<file path="src/rtl/time_set_ctrl.sv">
// Key synchroniser/debouncer and hour/minute set FSM for the HH:MM:SS clock.
// oDbgState encoding: 0 = RUN, 1 = SET_HOUR, 2 = SET_MIN.
module time_set_ctrl #(
  parameter int DEBOUNCE_CYCLES = 1_000_000,
  parameter int REPEAT_DELAY    = 25_000_000,
  parameter int REPEAT_RATE     = 5_000_000,
  parameter int BLINK_HALF      = 12_500_000
) (
  input  logic       iClk,
  input  logic       iRst,
  input  logic       iKeyMode,
  input  logic       iKeyInc,
  input  logic [5:0] iHour,
  input  logic [5:0] iMinute,
  output logic [5:0] oHour,
  output logic [5:0] oMinute,
  output logic       oLoad,
  output logic       oRunEn,
  output logic       oBlankHour,
  output logic       oBlankMin,
  output logic [1:0] oDbgState
);

  localparam int DW = $clog2(DEBOUNCE_CYCLES + 1);
  localparam int RW = $clog2(REPEAT_DELAY + 1);
  localparam int BW = $clog2(BLINK_HALF + 1);

  typedef enum logic [1:0] {
    RUN      = 2'd0,
    SET_HOUR = 2'd1,
    SET_MIN  = 2'd2
  } state_e;

  // Key index 0 = mode, 1 = inc. Keys are active-low, so 1 means released.
  logic [1:0]    sync1_q, sync2_q;
  logic [1:0]    deb_q, deb_d;
  logic [DW-1:0] db_cnt_q [2];
  logic [DW-1:0] db_cnt_d [2];
  logic [1:0]    fall;

  logic [RW-1:0] hold_q, hold_d;
  logic          rpt;
  logic          mode_press, inc_evt;

  state_e        state_q, state_d;
  logic [5:0]    hour_q, hour_d, min_q, min_d;
  logic          load_q, load_d;
  logic          run_en_q, run_en_d;

  logic [BW-1:0] blink_cnt_q, blink_cnt_d;
  logic          phase_q, phase_d;

  always_ff @(posedge iClk or negedge iRst) begin
    if (!iRst) begin
      sync1_q <= 2'b11;
      sync2_q <= 2'b11;
    end else begin
      sync1_q <= {iKeyInc, iKeyMode};
      sync2_q <= sync1_q;
    end
  end

  // The press pulse is taken from the flip itself so the FSM acts on the
  // same edge that the debounced level changes.
  always_comb begin
    deb_d = deb_q;
    fall  = 2'b00;
    for (int k = 0; k < 2; k++) begin
      db_cnt_d[k] = '0;
      if (sync2_q[k] != deb_q[k]) begin
        if (db_cnt_q[k] == DW'(DEBOUNCE_CYCLES - 1)) begin
          deb_d[k] = sync2_q[k];
          fall[k]  = deb_q[k];
        end else begin
          db_cnt_d[k] = db_cnt_q[k] + 1'b1;
        end
      end
    end
  end

  always_ff @(posedge iClk or negedge iRst) begin
    if (!iRst) begin
      deb_q       <= 2'b11;
      db_cnt_q[0] <= '0;
      db_cnt_q[1] <= '0;
    end else begin
      deb_q       <= deb_d;
      db_cnt_q[0] <= db_cnt_d[0];
      db_cnt_q[1] <= db_cnt_d[1];
    end
  end

  // After the first repeat the counter is rewound so later repeats come
  // every REPEAT_RATE cycles instead of every REPEAT_DELAY.
  always_comb begin
    hold_d = '0;
    rpt    = 1'b0;
    if (!deb_q[1]) begin
      if (hold_q == RW'(REPEAT_DELAY - 1)) begin
        rpt    = 1'b1;
        hold_d = RW'(REPEAT_DELAY - REPEAT_RATE);
      end else begin
        hold_d = hold_q + 1'b1;
      end
    end
  end

  assign mode_press = fall[0];
  assign inc_evt    = fall[1] | rpt;

  always_comb begin
    state_d = state_q;
    hour_d  = hour_q;
    min_d   = min_q;
    load_d  = 1'b0;
    case (state_q)
      RUN: begin
        if (mode_press) begin
          state_d = SET_HOUR;
          hour_d  = (iHour > 6'd23) ? 6'd0 : iHour;
          min_d   = (iMinute > 6'd59) ? 6'd0 : iMinute;
        end
      end
      SET_HOUR: begin
        if (mode_press) begin
          state_d = SET_MIN;
        end else if (inc_evt) begin
          hour_d = (hour_q == 6'd23) ? 6'd0 : hour_q + 6'd1;
        end
      end
      SET_MIN: begin
        if (mode_press) begin
          state_d = RUN;
          load_d  = 1'b1;
        end else if (inc_evt) begin
          min_d = (min_q == 6'd59) ? 6'd0 : min_q + 6'd1;
        end
      end
      default: state_d = RUN;
    endcase
    run_en_d = (state_d == RUN);
  end

  // Any accepted key event restarts the blink so the edited field is visible.
  always_comb begin
    blink_cnt_d = blink_cnt_q;
    phase_d     = phase_q;
    if (state_q == RUN || mode_press || inc_evt) begin
      blink_cnt_d = '0;
      phase_d     = 1'b0;
    end else if (blink_cnt_q == BW'(BLINK_HALF - 1)) begin
      blink_cnt_d = '0;
      phase_d     = ~phase_q;
    end else begin
      blink_cnt_d = blink_cnt_q + 1'b1;
    end
  end

  always_ff @(posedge iClk or negedge iRst) begin
    if (!iRst) begin
      hold_q      <= '0;
      state_q     <= RUN;
      hour_q      <= 6'd0;
      min_q       <= 6'd0;
      load_q      <= 1'b0;
      run_en_q    <= 1'b1;
      blink_cnt_q <= '0;
      phase_q     <= 1'b0;
    end else begin
      hold_q      <= hold_d;
      state_q     <= state_d;
      hour_q      <= hour_d;
      min_q       <= min_d;
      load_q      <= load_d;
      run_en_q    <= run_en_d;
      blink_cnt_q <= blink_cnt_d;
      phase_q     <= phase_d;
    end
  end

  assign oHour      = hour_q;
  assign oMinute    = min_q;
  assign oLoad      = load_q;
  assign oRunEn     = run_en_q;
  assign oBlankHour = (state_q == SET_HOUR) && phase_q;
  assign oBlankMin  = (state_q == SET_MIN) && phase_q;
  assign oDbgState  = state_q;

endmodule

</file>
<file path="config.mk">
export PLATFORM = ihp-sg13g2
export DESIGN_NAME = time_set_ctrl
export DESIGN_NICKNAME = d
export VERILOG_FILES = /design/src/rtl/time_set_ctrl.sv
export SDC_FILE = /design/constraint.sdc
export NUM_CORES = 1
export LEC_CHECK = 0
export ABC_AREA = 1
export ABC_CLOCK_PERIOD_IN_PS = 4100
export BUFFER_PORTS_ARGS = -buffer_cell sg13g2_buf_2
export CAP_MARGIN = 30
export CORE_UTILIZATION = 50
export DETAILED_ROUTE_END_ITERATION = 6
export PLACE_DENSITY_LB_ADDON = 0.05
export SLEW_MARGIN = 25
export SYNTH_ARGS = -nofsm -noshare
export SYNTH_HDL_FRONTEND = slang
export SYNTH_SLANG_ARGS = --single-unit
</file>
<file path="constraint.sdc">
create_clock -name iClk -period 4.1 [get_ports iClk]
set_clock_uncertainty 0.05 [all_clocks]
set_input_delay 0.82 -clock iClk [delete_from_list [all_inputs] [get_ports iClk]]
set_output_delay 0.82 -clock iClk [all_outputs]
set_load 0.01 [all_outputs]
</file>
==> metrics.txt, run 1 <==
status=finished, violations left; failing checks=max-fanout violations; Post-DP Area=~10000 um2; worst-path maximum fanout=7; PD cells=approximately 220 nW/um2; DR vias=about 4200; Final Wtd Congestion=~0.44; yosys warns=1; pins over their fanout limit=1; Final Hold Fails=0; setup repair after global routing missed its margin=no; ratio of cells with drive above 1 in the final layout=0.110; worst hold path class=reg -> reg; Die Wd=175 um; Crit Path Category=reg -> out; leak pwr=~550 nW; Post-Route WL=between 10 and 15 mm; H-tree depth=4; Synth area leaders=dfrbpq_1 56%, nor2_1 9.0%, nor3_1 7.8%; CTS tree=built; Setup Buffers After CTS=0; Post-Place Setup Slack=between 2 and 2.5 ns; DR DRC count=0; # resized after CTS=0; antenna cell count=0; Tmin final=2.08 ns; crit start category=register; Max-slew headroom=0.870; Port Buffers=33; Avg Inst Size Synth=~15 um2; Core Area=18900 um2; post-route design area=11000 um2; CP Data Required Time=between 3 and 4 ns; Fmax achieved=a little under 0.5 GHz; Yosys cell types=29; die height=between 150 and 200 um; worst hold margin=between 0.1 and 0.15 ns; num rows=36; first-pass GRT wire length=around 25 mm; # hold bufs at CTS=0; Initial DRC Count=about 230; largest net degree at the start of global routing=17; Initial Utilization=0.516; max-slew violations=0; critical path arrival=between 1 and 1.5 ns; Ports=34; clock buffer depth=2; total CTS buffers=17; Synth Cell Area=between 9000 and 10000 um2; vias in the first global route=around 4200; Reg clk slew, reported paths=0.03 ns; final worst slack=2.02 ns; Max VDD drop=between 5000 and 6000 uV; initial antenna violation count=0; CTS sink cnt=112; Tightest Pin Transition=0.326 ns; later-pin clock latency in the skew report=0.29 ns; antenna-violating nets left=0; final setup violation count=0; top-area cell type share of the netlist area=0.561; Syn Inst Count=around 640; Crit. End Element=output port; register area share after synthesis=0.561; Post-Syn Nets=between 600 and 700; Synth area leader=dfrbpq_1; number of fill cells=~1000; Initial DRT Pass Iterations=4; root buffer cell=buf_8; WL/cell=between 20 and 25 um; Top FF cell, synth=dfrbpq_1; Final Net Count=720; Yosys reg bits=roughly 110; Tap Count=0; grt ovf=0; via/cell ratio=5.91; synth-to-layout area growth=12.0%; GRT Util Overall=0.0665; maxcap violations=0; post-DP HPWL=around 11 mm; crit share post-route=0.507; total power=2.38 mW; die area=roughly 31000 um2; Final TNS setup=0 ns
## final cells by class
cell class,count,area (um2),share of cell area
multi-input combinational,413,3680,0.336
inverter,102,555,0.0507
clock buffer,17,749,0.0684
timing repair buffer,58,481,0.0439
sequential,112,5490,0.501
## through the flow
stage           util  instances
2_1_floorplan      -        635
4_1_cts        0.578        702
3_5_place_dp   0.539        685
3_3_place_gp   0.539        685
5_1_grt        0.578        702
6_report       0.578        702
## placed cells by master, fill, tap and decap left out, drive strengths merged, types with 2 or more instances in the layout
| cell type | count |
|---|---|
| xor2 | 2 |
| inv | 102 |
| xnor2 | 5 |
| a21oi | 18 |
| a21o | 3 |
| nand4 | 10 |
| nand2 | 65 |
| and2 | 4 |
| buf | 75 |
| nor2b | 23 |
| o21ai | 14 |
| dfrbpq | 112 |
| a22oi | 7 |
| nor2 | 123 |
| nand2b | 5 |
| nand3 | 21 |
| nor4 | 13 |
| nor3 | 95 |
## critical path, stage by stage (launching register included)
cell      delay, ns
dfrbpq_1       0.21
inv_1          0.05
nor2_1         0.26
inv_1          0.21
nor2_1         0.09
buf_2          0.10
## final timing paths
kind                                           from                   endpoint  slack (ns)  cells past startpoint
min in group asynchronous                      iRst  blink_cnt_q[20]$_DFF_PN0_        0.71                      1
setup / recovery             oDbgState[0]$_DFF_PN0_                 oBlankHour        2.02                      5
max in group asynchronous                      iRst      db_cnt_q[1]$_DFF_PN0_        2.35                      5
hold / removal                 sync1_q[1]$_DFF_PN1_       sync2_q[1]$_DFF_PN1_        0.14                      0
setup reg to reg           blink_cnt_q[0]$_DFF_PN0_  blink_cnt_q[23]$_DFF_PN0_        2.06                     11
hold reg to reg                sync1_q[1]$_DFF_PN1_       sync2_q[1]$_DFF_PN1_        0.14                      0
## power by group
part	internal [mW]	switching (mW)
logic	0.0113	0.0236
clock network	0.583	0.294
registers	1.47	0.00226
total	2.06	0.320
## flip-flops by register name, indices dropped and copies added (netlist names)
| name | cells |
|---|---|
| sync2_q | 2 |
| hold_q | 25 |
| oMinute | 6 |
| blink_cnt_q | 24 |
| oDbgState | 2 |
| sync1_q | 2 |
| oRunEn | 1 |
| oLoad | 1 |
| oHour | 6 |
| phase_q | 1 |
| db_cnt_q | 40 |
| deb_q | 2 |
## synthesized netlist by cell type, types with 4 or more instances
library cell,number
xnor2_1,5
nand2_2,6
nor2b_1,19
a21oi_1,18
and2_1,4
buf_1,8
nor3_2,11
nor4_1,11
nor3_1,84
inv_1,102
nor2b_2,4
nor2_1,121
o21ai_1,14
nand3_1,21
dfrbpq_1,112
nand4_1,10
nand2_1,59
nand2b_1,4
a22oi_1,7
## cell families after synthesis
group	synth area share
buf+inv	0.0627
simple gates	0.321
xor+xnor	0.0104
mux	0.00185
compound gates	0.0428
flops	0.561
## metal layers
| layer | vias to the layer above | share of wire | track usage | wire length [um] |
|---|---|---|---|---|
| Metal2 | 1818 | 0.58 | 0.178 | 8410 |
| Metal3 | 49 | 0.40 | 0.0976 | 5800 |
| Metal5 | - | 0 | 0 | 0 |
| Metal1 | 2285 | - | - | - |
| Metal4 | 0 | 0.013 | 0 | 186 |
(Power assumes the default switching activity.)
==> inputs of run 2 (changes only) <==
Settings changed: ABC_CLOCK_PERIOD_IN_PS 4100 to 2000.
Clock period 4.1 ns to 2 ns, I/O delays scaled along.
==> metrics.txt, run 2 (synthesis results as in run 1) <==
critical path arrival=1.92 ns (+0.71 ns); Initial DRC Count=144 (-36%); slowest stage cell, crit path=dfrbpq_1; CTS tree=built; WL/cell=19.9 um (-2.9%); Post-Place Setup Slack=0.0925 ns (-1.94 ns); Core Area=18900 um2 (unchanged); largest net degree at the start of global routing=17 (unchanged); PD cells=436 nW/um2 (+100%); maxcap violations=0 (unchanged); reg-to-reg setup timing slack=0.20 ns (-1.86 ns); Metal2 wire length=8.31 mm (-1.2%); final worst slack=0.199 ns (-1.82 ns); later-pin clock latency in the skew report=0.29 ns (about the same); FF+latch area=5490 um2 (unchanged); CTS sink cnt=112 (unchanged); sequential power share=0.617 (about the same); Ports=34 (unchanged); status=finished, violations left; beginning of the worst hold path=sync1_q[1]$_DFF_PN1_; num rows=36 (unchanged); synth-to-layout area growth=14.2%; Max-slew headroom=0.860 (-0.00987); Fmax achieved=about 0.56 GHz; DR vias=4206 (+1.3%); commonest non-fill, non-tap cells in the layout=120 x nor2_1, 112 x dfrbpq_1, 101 x inv_1; multi-input logic area=3720 um2 (+1.1%); failing checks=max-fanout violations; worst path cell trace=nand3_1 -> nor2b_2 -> nand2_2 -> nor2b_2 -> nand3_1 -> nor2b_2 -> nand3_1 -> nor2b_2 -> nand2_2 -> nor4_2 -> nand3_1 -> nand2_1 -> nand2_1 -> nor2_1; slowest stage delay, CP=0.21 ns (-0.05 ns); grt ovf=0 (unchanged); via/cell ratio=5.80 (-1.9%); WL Metal4=115 um (-38%); ratio of cells with drive above 1 in the final layout=0.126 (+0.0158); Reg-to-Reg End=db_cnt_q[19]$_DFF_PN0_; crit start category=register; Most flops, register=db_cnt_q; Final Hold Fails=0 (unchanged); Port Buffers=33 (unchanged); Final Net Count=743 (+3.2%); total CTS buffers=17 (unchanged); die area=30600 um2 (unchanged); worst-path maximum fanout=4 (-3); Internal Power=4.23 mW (+110%); Top Registers=db_cnt_q x40, hold_q x25, blink_cnt_q x24; Clock power frac=0.367 (-0.002); worst setup path end=db_cnt_q[19]$_DFF_PN0_; Tap Count=0 (unchanged); number of fill cells=1015 (+0.50%); clock buffer depth=2 (unchanged); Initial Utilization=0.516 (unchanged); # hold bufs at CTS=0 (unchanged); post-DP HPWL=11.2 mm (about the same); wire length on Metal3=6.01 mm (+3.6%); Net Sw Frac=0.133 (-0.00132); pins over their fanout limit=1 (unchanged); Final TNS setup=0 ns (unchanged); RR Startpoint=db_cnt_q[0]$_DFF_PN0_; Crit Path Category=reg -> reg; Worst Setup SP=db_cnt_q[0]$_DFF_PN0_; Reg clk slew, reported paths=0.03 ns (about the same); CP Data Required Time=2.12 ns (-1.11 ns); final setup violation count=0 (unchanged); GRT Util Overall=0.0670 (+0.000450); total power=4.88 mW (+100%); die height=175 um (unchanged); Final Wtd Congestion=0.443 (-0.34%); Die Wd=175 um (unchanged); antenna cell count=0 (unchanged); max-slew violations=0 (unchanged); DR DRC count=0 (unchanged); first-pass GRT wire length=24.6 mm (+0.44%); commonest non-fill, non-tap cell in the layout=nor2_1; H-tree depth=4 (unchanged); vias in the first global route=4354 (+2.7%); net switching power=0.649 mW (+100%); Tmin final=between 1.5 and 2 ns; Post-Route WL=14.4 mm (+0.28%); leak pwr=539 nW (-2.2%); crit share post-route=0.901; reg2reg path depth=14 (+3); Tightest Pin Transition=0.351 ns (+0.0248 ns); Initial DRT Pass Iterations=4 (unchanged); antenna-violating nets left=0 (unchanged); worst hold path class=reg -> reg; initial antenna violation count=0 (unchanged); root buffer cell=buf_8; Max VDD drop=4760 uV (-13%); Crit. End Element=register; Combinational Power Share=0.015 (about the same); max FFs per register=40 (unchanged)
==> run 2: changes by cell type in the layout (fill, tap and decap cells not counted), sizes merged <==
cell / previous run / this run
buf: 75 / 98
==> run 2: layer usage <==
layer	share of wire	up-vias	global-route usage
Metal5	0	-	0
Metal1	-	2334	-
Metal3	0.42	38	0.101
Metal4	0.0080	0	0
Metal2	0.58	1834	0.175
==> run 2: power by group through the flow <==
stage               combinational, mW  sequential [mW]  clock (mW)
floorplan                      0.0215             3.04           0
global placement               0.0746             3.04           0
detailed placement             0.0763             3.04           0
CTS                            0.0767             3.01        1.83
global route                   0.0851             3.01        1.90
finish                         0.0750             3.01        1.79
==> run 2: how the worst min path moves through the flow <==
| stage | end | slack [ns] | cells past startpoint |
|---|---|---|---|
| after floorplan | sync2_q[0]$_DFF_PN1_ | 0.13 | 0 |
| after global placement | sync2_q[1]$_DFF_PN1_ | 0.15 | 0 |
| after detailed placement | sync2_q[1]$_DFF_PN1_ | 0.15 | 0 |
| after CTS | sync1_q[0]$_DFF_PN1_ | 0.15 | 2 |
| after global routing | sync1_q[0]$_DFF_PN1_ | 0.14 | 2 |
| final | sync2_q[1]$_DFF_PN1_ | 0.15 | 0 |
==> run 2: timing repair <==
item | in CTS | in global routing
hold endpoints to repair | 0 | 0
setup buffers | 0 | 7
resized for setup | 0 | 11
setup endpoints to repair | 0 | 31
==> run 2: critical path: cells and delay by family (launching register included) <==
family | cells | cell delay (ns)
flops | 1 | 0.21
simple gates | 14 | 1.43
==> run 2: area by class of cell <==
| class | instances | share of cell area |
|---|---|---|
| sequential | 112 | 0.491 |
| multi-input combinational | 413 | 0.333 |
| clock buffer | 17 | 0.0670 |
| timing repair buffer | 81 | 0.0591 |
| inverter | 102 | 0.0498 |
==> run 2: through the flow <==
stage / cells / hold slack (ns) / area (um2) / util
floorplan: 635 / 0.134 / 9780 / -
global placement: 701 / 0.153 / 10300 / 0.545
detailed placement: 701 / 0.147 / 10300 / 0.545
CTS: 718 / 0.152 / 11100 / 0.585
global route: 725 / 0.144 / 11200 / 0.590
finish: 725 / 0.152 / 11200 / 0.590
==> inputs of run 3 (changes only) <==
==> constraint.sdc (replaced) <==
create_clock -name iClk -period 2 [get_ports iClk]
set_clock_uncertainty 0.05 [all_clocks]
set_input_delay 0.1 -clock iClk [delete_from_list [all_inputs] [get_ports iClk]]
set_output_delay 0.1 -clock iClk [all_outputs]
set_load 0.01 [all_outputs]
==> metrics.txt, run 3 (synthesis results as in run 1) <==
commonest non-fill, non-tap cell in the layout=nor2_1; die height=175 um (unchanged); net switching power=0.649 mW (about the same); Most flops, register=db_cnt_q; Combinational Power Share=0.016 (about the same); antenna-violating nets left=0 (unchanged); total CTS buffers=17 (unchanged); Fmax achieved=0.546 GHz (-1.7%); final setup violation count=0 (unchanged); pins over their fanout limit=1 (unchanged); Post-Place Setup Slack=0.148 ns (+0.0555 ns); Post-Route WL=14.6 mm (+1.1%); Final Net Count=745 (+0.27%); Core Area=18900 um2 (unchanged); Initial Utilization=0.516 (unchanged); DR vias=4260 (+1.3%); total power=4.88 mW (about the same); critical path arrival=1.95 ns (+0.03 ns); slowest stage cell, crit path=nor4_2; num rows=36 (unchanged); Internal Power=4.23 mW (about the same); Initial DRC Count=177 (+23%); die area=30600 um2 (unchanged); Tap Count=0 (unchanged); Final Wtd Congestion=0.443 (about the same); wire length on Metal3=6.09 mm (+1.3%); Crit Path Category=reg -> reg; commonest non-fill, non-tap cells in the layout=120 x nor2_1, 112 x dfrbpq_1, 102 x inv_1; post-DP HPWL=11.3 mm (+0.99%); ratio of cells with drive above 1 in the final layout=0.121 (-0.00447); Max VDD drop=12300 uV (+160%); worst-path maximum fanout=4 (unchanged); Metal2 wire length=8.32 mm (about the same); failing checks=max-fanout violations; max-slew violations=0 (unchanged); Net Sw Frac=0.133 (about the same); Max-slew headroom=0.869 (+0.00930); grt ovf=0 (unchanged); CP Data Required Time=2.12 ns (about the same); status=finished, violations left; sequential power share=0.617 (about the same); maxcap violations=0 (unchanged); Die Wd=175 um (unchanged); Initial DRT Pass Iterations=4 (unchanged); Reg clk slew, reported paths=0.03 ns (about the same); clock buffer depth=2 (unchanged); initial antenna violation count=0 (unchanged); H-tree depth=4 (unchanged); Final Hold Fails=0 (unchanged); Ports=34 (unchanged); worst hold path class=in -> reg; most used cell, CP=nand2_2; Buffers & Inverters on Critical Path=1 (+1); PD cells=435 nW/um2 (-0.26%); Clock power frac=0.367 (about the same); Final TNS setup=0 ns (unchanged); Crit. End Element=register; worst path cell trace=nand2_1 -> nor2b_2 -> nand2_1 -> nor2b_2 -> nand2_2 -> nor3_2 -> nand2_2 -> nor3_2 -> nand2_2 -> nor4_2 -> nand2_2 -> inv_1 -> nand2_1 -> nor2_1 -> nor3_1; CTS tree=built; Tightest Pin Transition=0.328 ns (-0.0233 ns); largest net degree at the start of global routing=17 (unchanged); slowest stage delay, CP=0.21 ns (about the same); setup repair after global routing missed its margin=yes; Top Registers=db_cnt_q x40, hold_q x25, blink_cnt_q x24; reg-to-reg setup timing slack=0.17 ns (-0.03 ns); Port Buffers=33 (unchanged); final worst slack=0.168 ns (-0.0312 ns); later-pin clock latency in the skew report=0.30 ns (about the same); CTS sink cnt=112 (unchanged); GRT Util Overall=0.0674 (+0.000450); WL Metal4=188 um (+63%); crit start category=register; Tmin final=1.83 ns (+0.0312 ns); via/cell ratio=5.86 (+1.0%); max FFs per register=40 (unchanged); synth-to-layout area growth=14.6%; root buffer cell=buf_8; antenna cell count=0 (unchanged); crit share post-route=0.916 (+0.0156); DR DRC count=0 (unchanged); leak pwr=538 nW (-0.32%); number of fill cells=1007 (-0.79%); first-pass GRT wire length=24.8 mm (+0.67%); vias in the first global route=4422 (+1.6%); delay-heaviest family, CP=simple AND/OR/NAND/NOR gates; WL/cell=20.1 um (+0.80%)
## run 3: path summary, 6_finish.rpt
kind                       cells past startpoint              startpoint                         to
max                                           15  db_cnt_q[20]$_DFF_PN0_     db_cnt_q[39]$_DFF_PN0_
max in group asynchronous                      5                    iRst      db_cnt_q[4]$_DFF_PN0_
min reg2reg                                    0    sync1_q[1]$_DFF_PN1_       sync2_q[1]$_DFF_PN1_
max reg2reg                                   15  db_cnt_q[20]$_DFF_PN0_     db_cnt_q[39]$_DFF_PN0_
min                                            4                iHour[1]       oHour[1]$_DFFE_PN0P_
min in group asynchronous                      2                    iRst  blink_cnt_q[18]$_DFF_PN0_
## run 3: power by group through the flow
| stage | Combinational, mW | Clock (mW) | Sequential, mW |
|---|---|---|---|
| finish | 0.0781 | 1.79 | 3.01 |
| floorplan | 0.0215 | 0 | 3.04 |
| detailed placement | 0.0750 | 0 | 3.04 |
| CTS | 0.0801 | 1.83 | 3.01 |
| global placement | 0.0741 | 0 | 3.04 |
| global route | 0.0882 | 1.90 | 3.01 |
## run 3: worst min-delay path: cells and delay by family
kind                   cells  cell delay [ns]
and+or+nand+nor            1             0.04
buffers and inverters      1             0.06
AOI/OAI and AO/OA          2             0.14
## run 3: metrics by stage
step                 util  instance area (um2)  std cells  hold slack, ns
CTS                 0.588                11100        722         0.00267
detailed placement  0.545                10300        701           0.145
finish              0.592                11200        727          0.0234
global placement    0.545                10300        701           0.148
floorplan               -                 9780        635           0.101
global route        0.592                11200        727          0.0138
## run 3: repair_timing
item,CTS,global route
endpoints found under the setup margin,0,38
hold endpoints to repair,4,0
setup buffers,0,5
resized for setup,0,9
hold buffers,4,0
## run 3: layout make-up
class	count	area, um2	area share
Inverter	102	555	0.0495
Timing Repair Buffer	83	704	0.0628
Sequential cell	112	5490	0.489
Clock buffer	17	749	0.0668
Multi-Input combinational cell	413	3720	0.332
## run 3: routing by layer
| metal | GRT usage | share of wire | up-vias |
|---|---|---|---|
| Metal5 | 0 | 0 | - |
| Metal4 | 0.00103 | 0.013 | 0 |
| Metal3 | 0.105 | 0.42 | 42 |
| Metal2 | 0.172 | 0.57 | 1887 |
| Metal1 | - | - | 2331 |
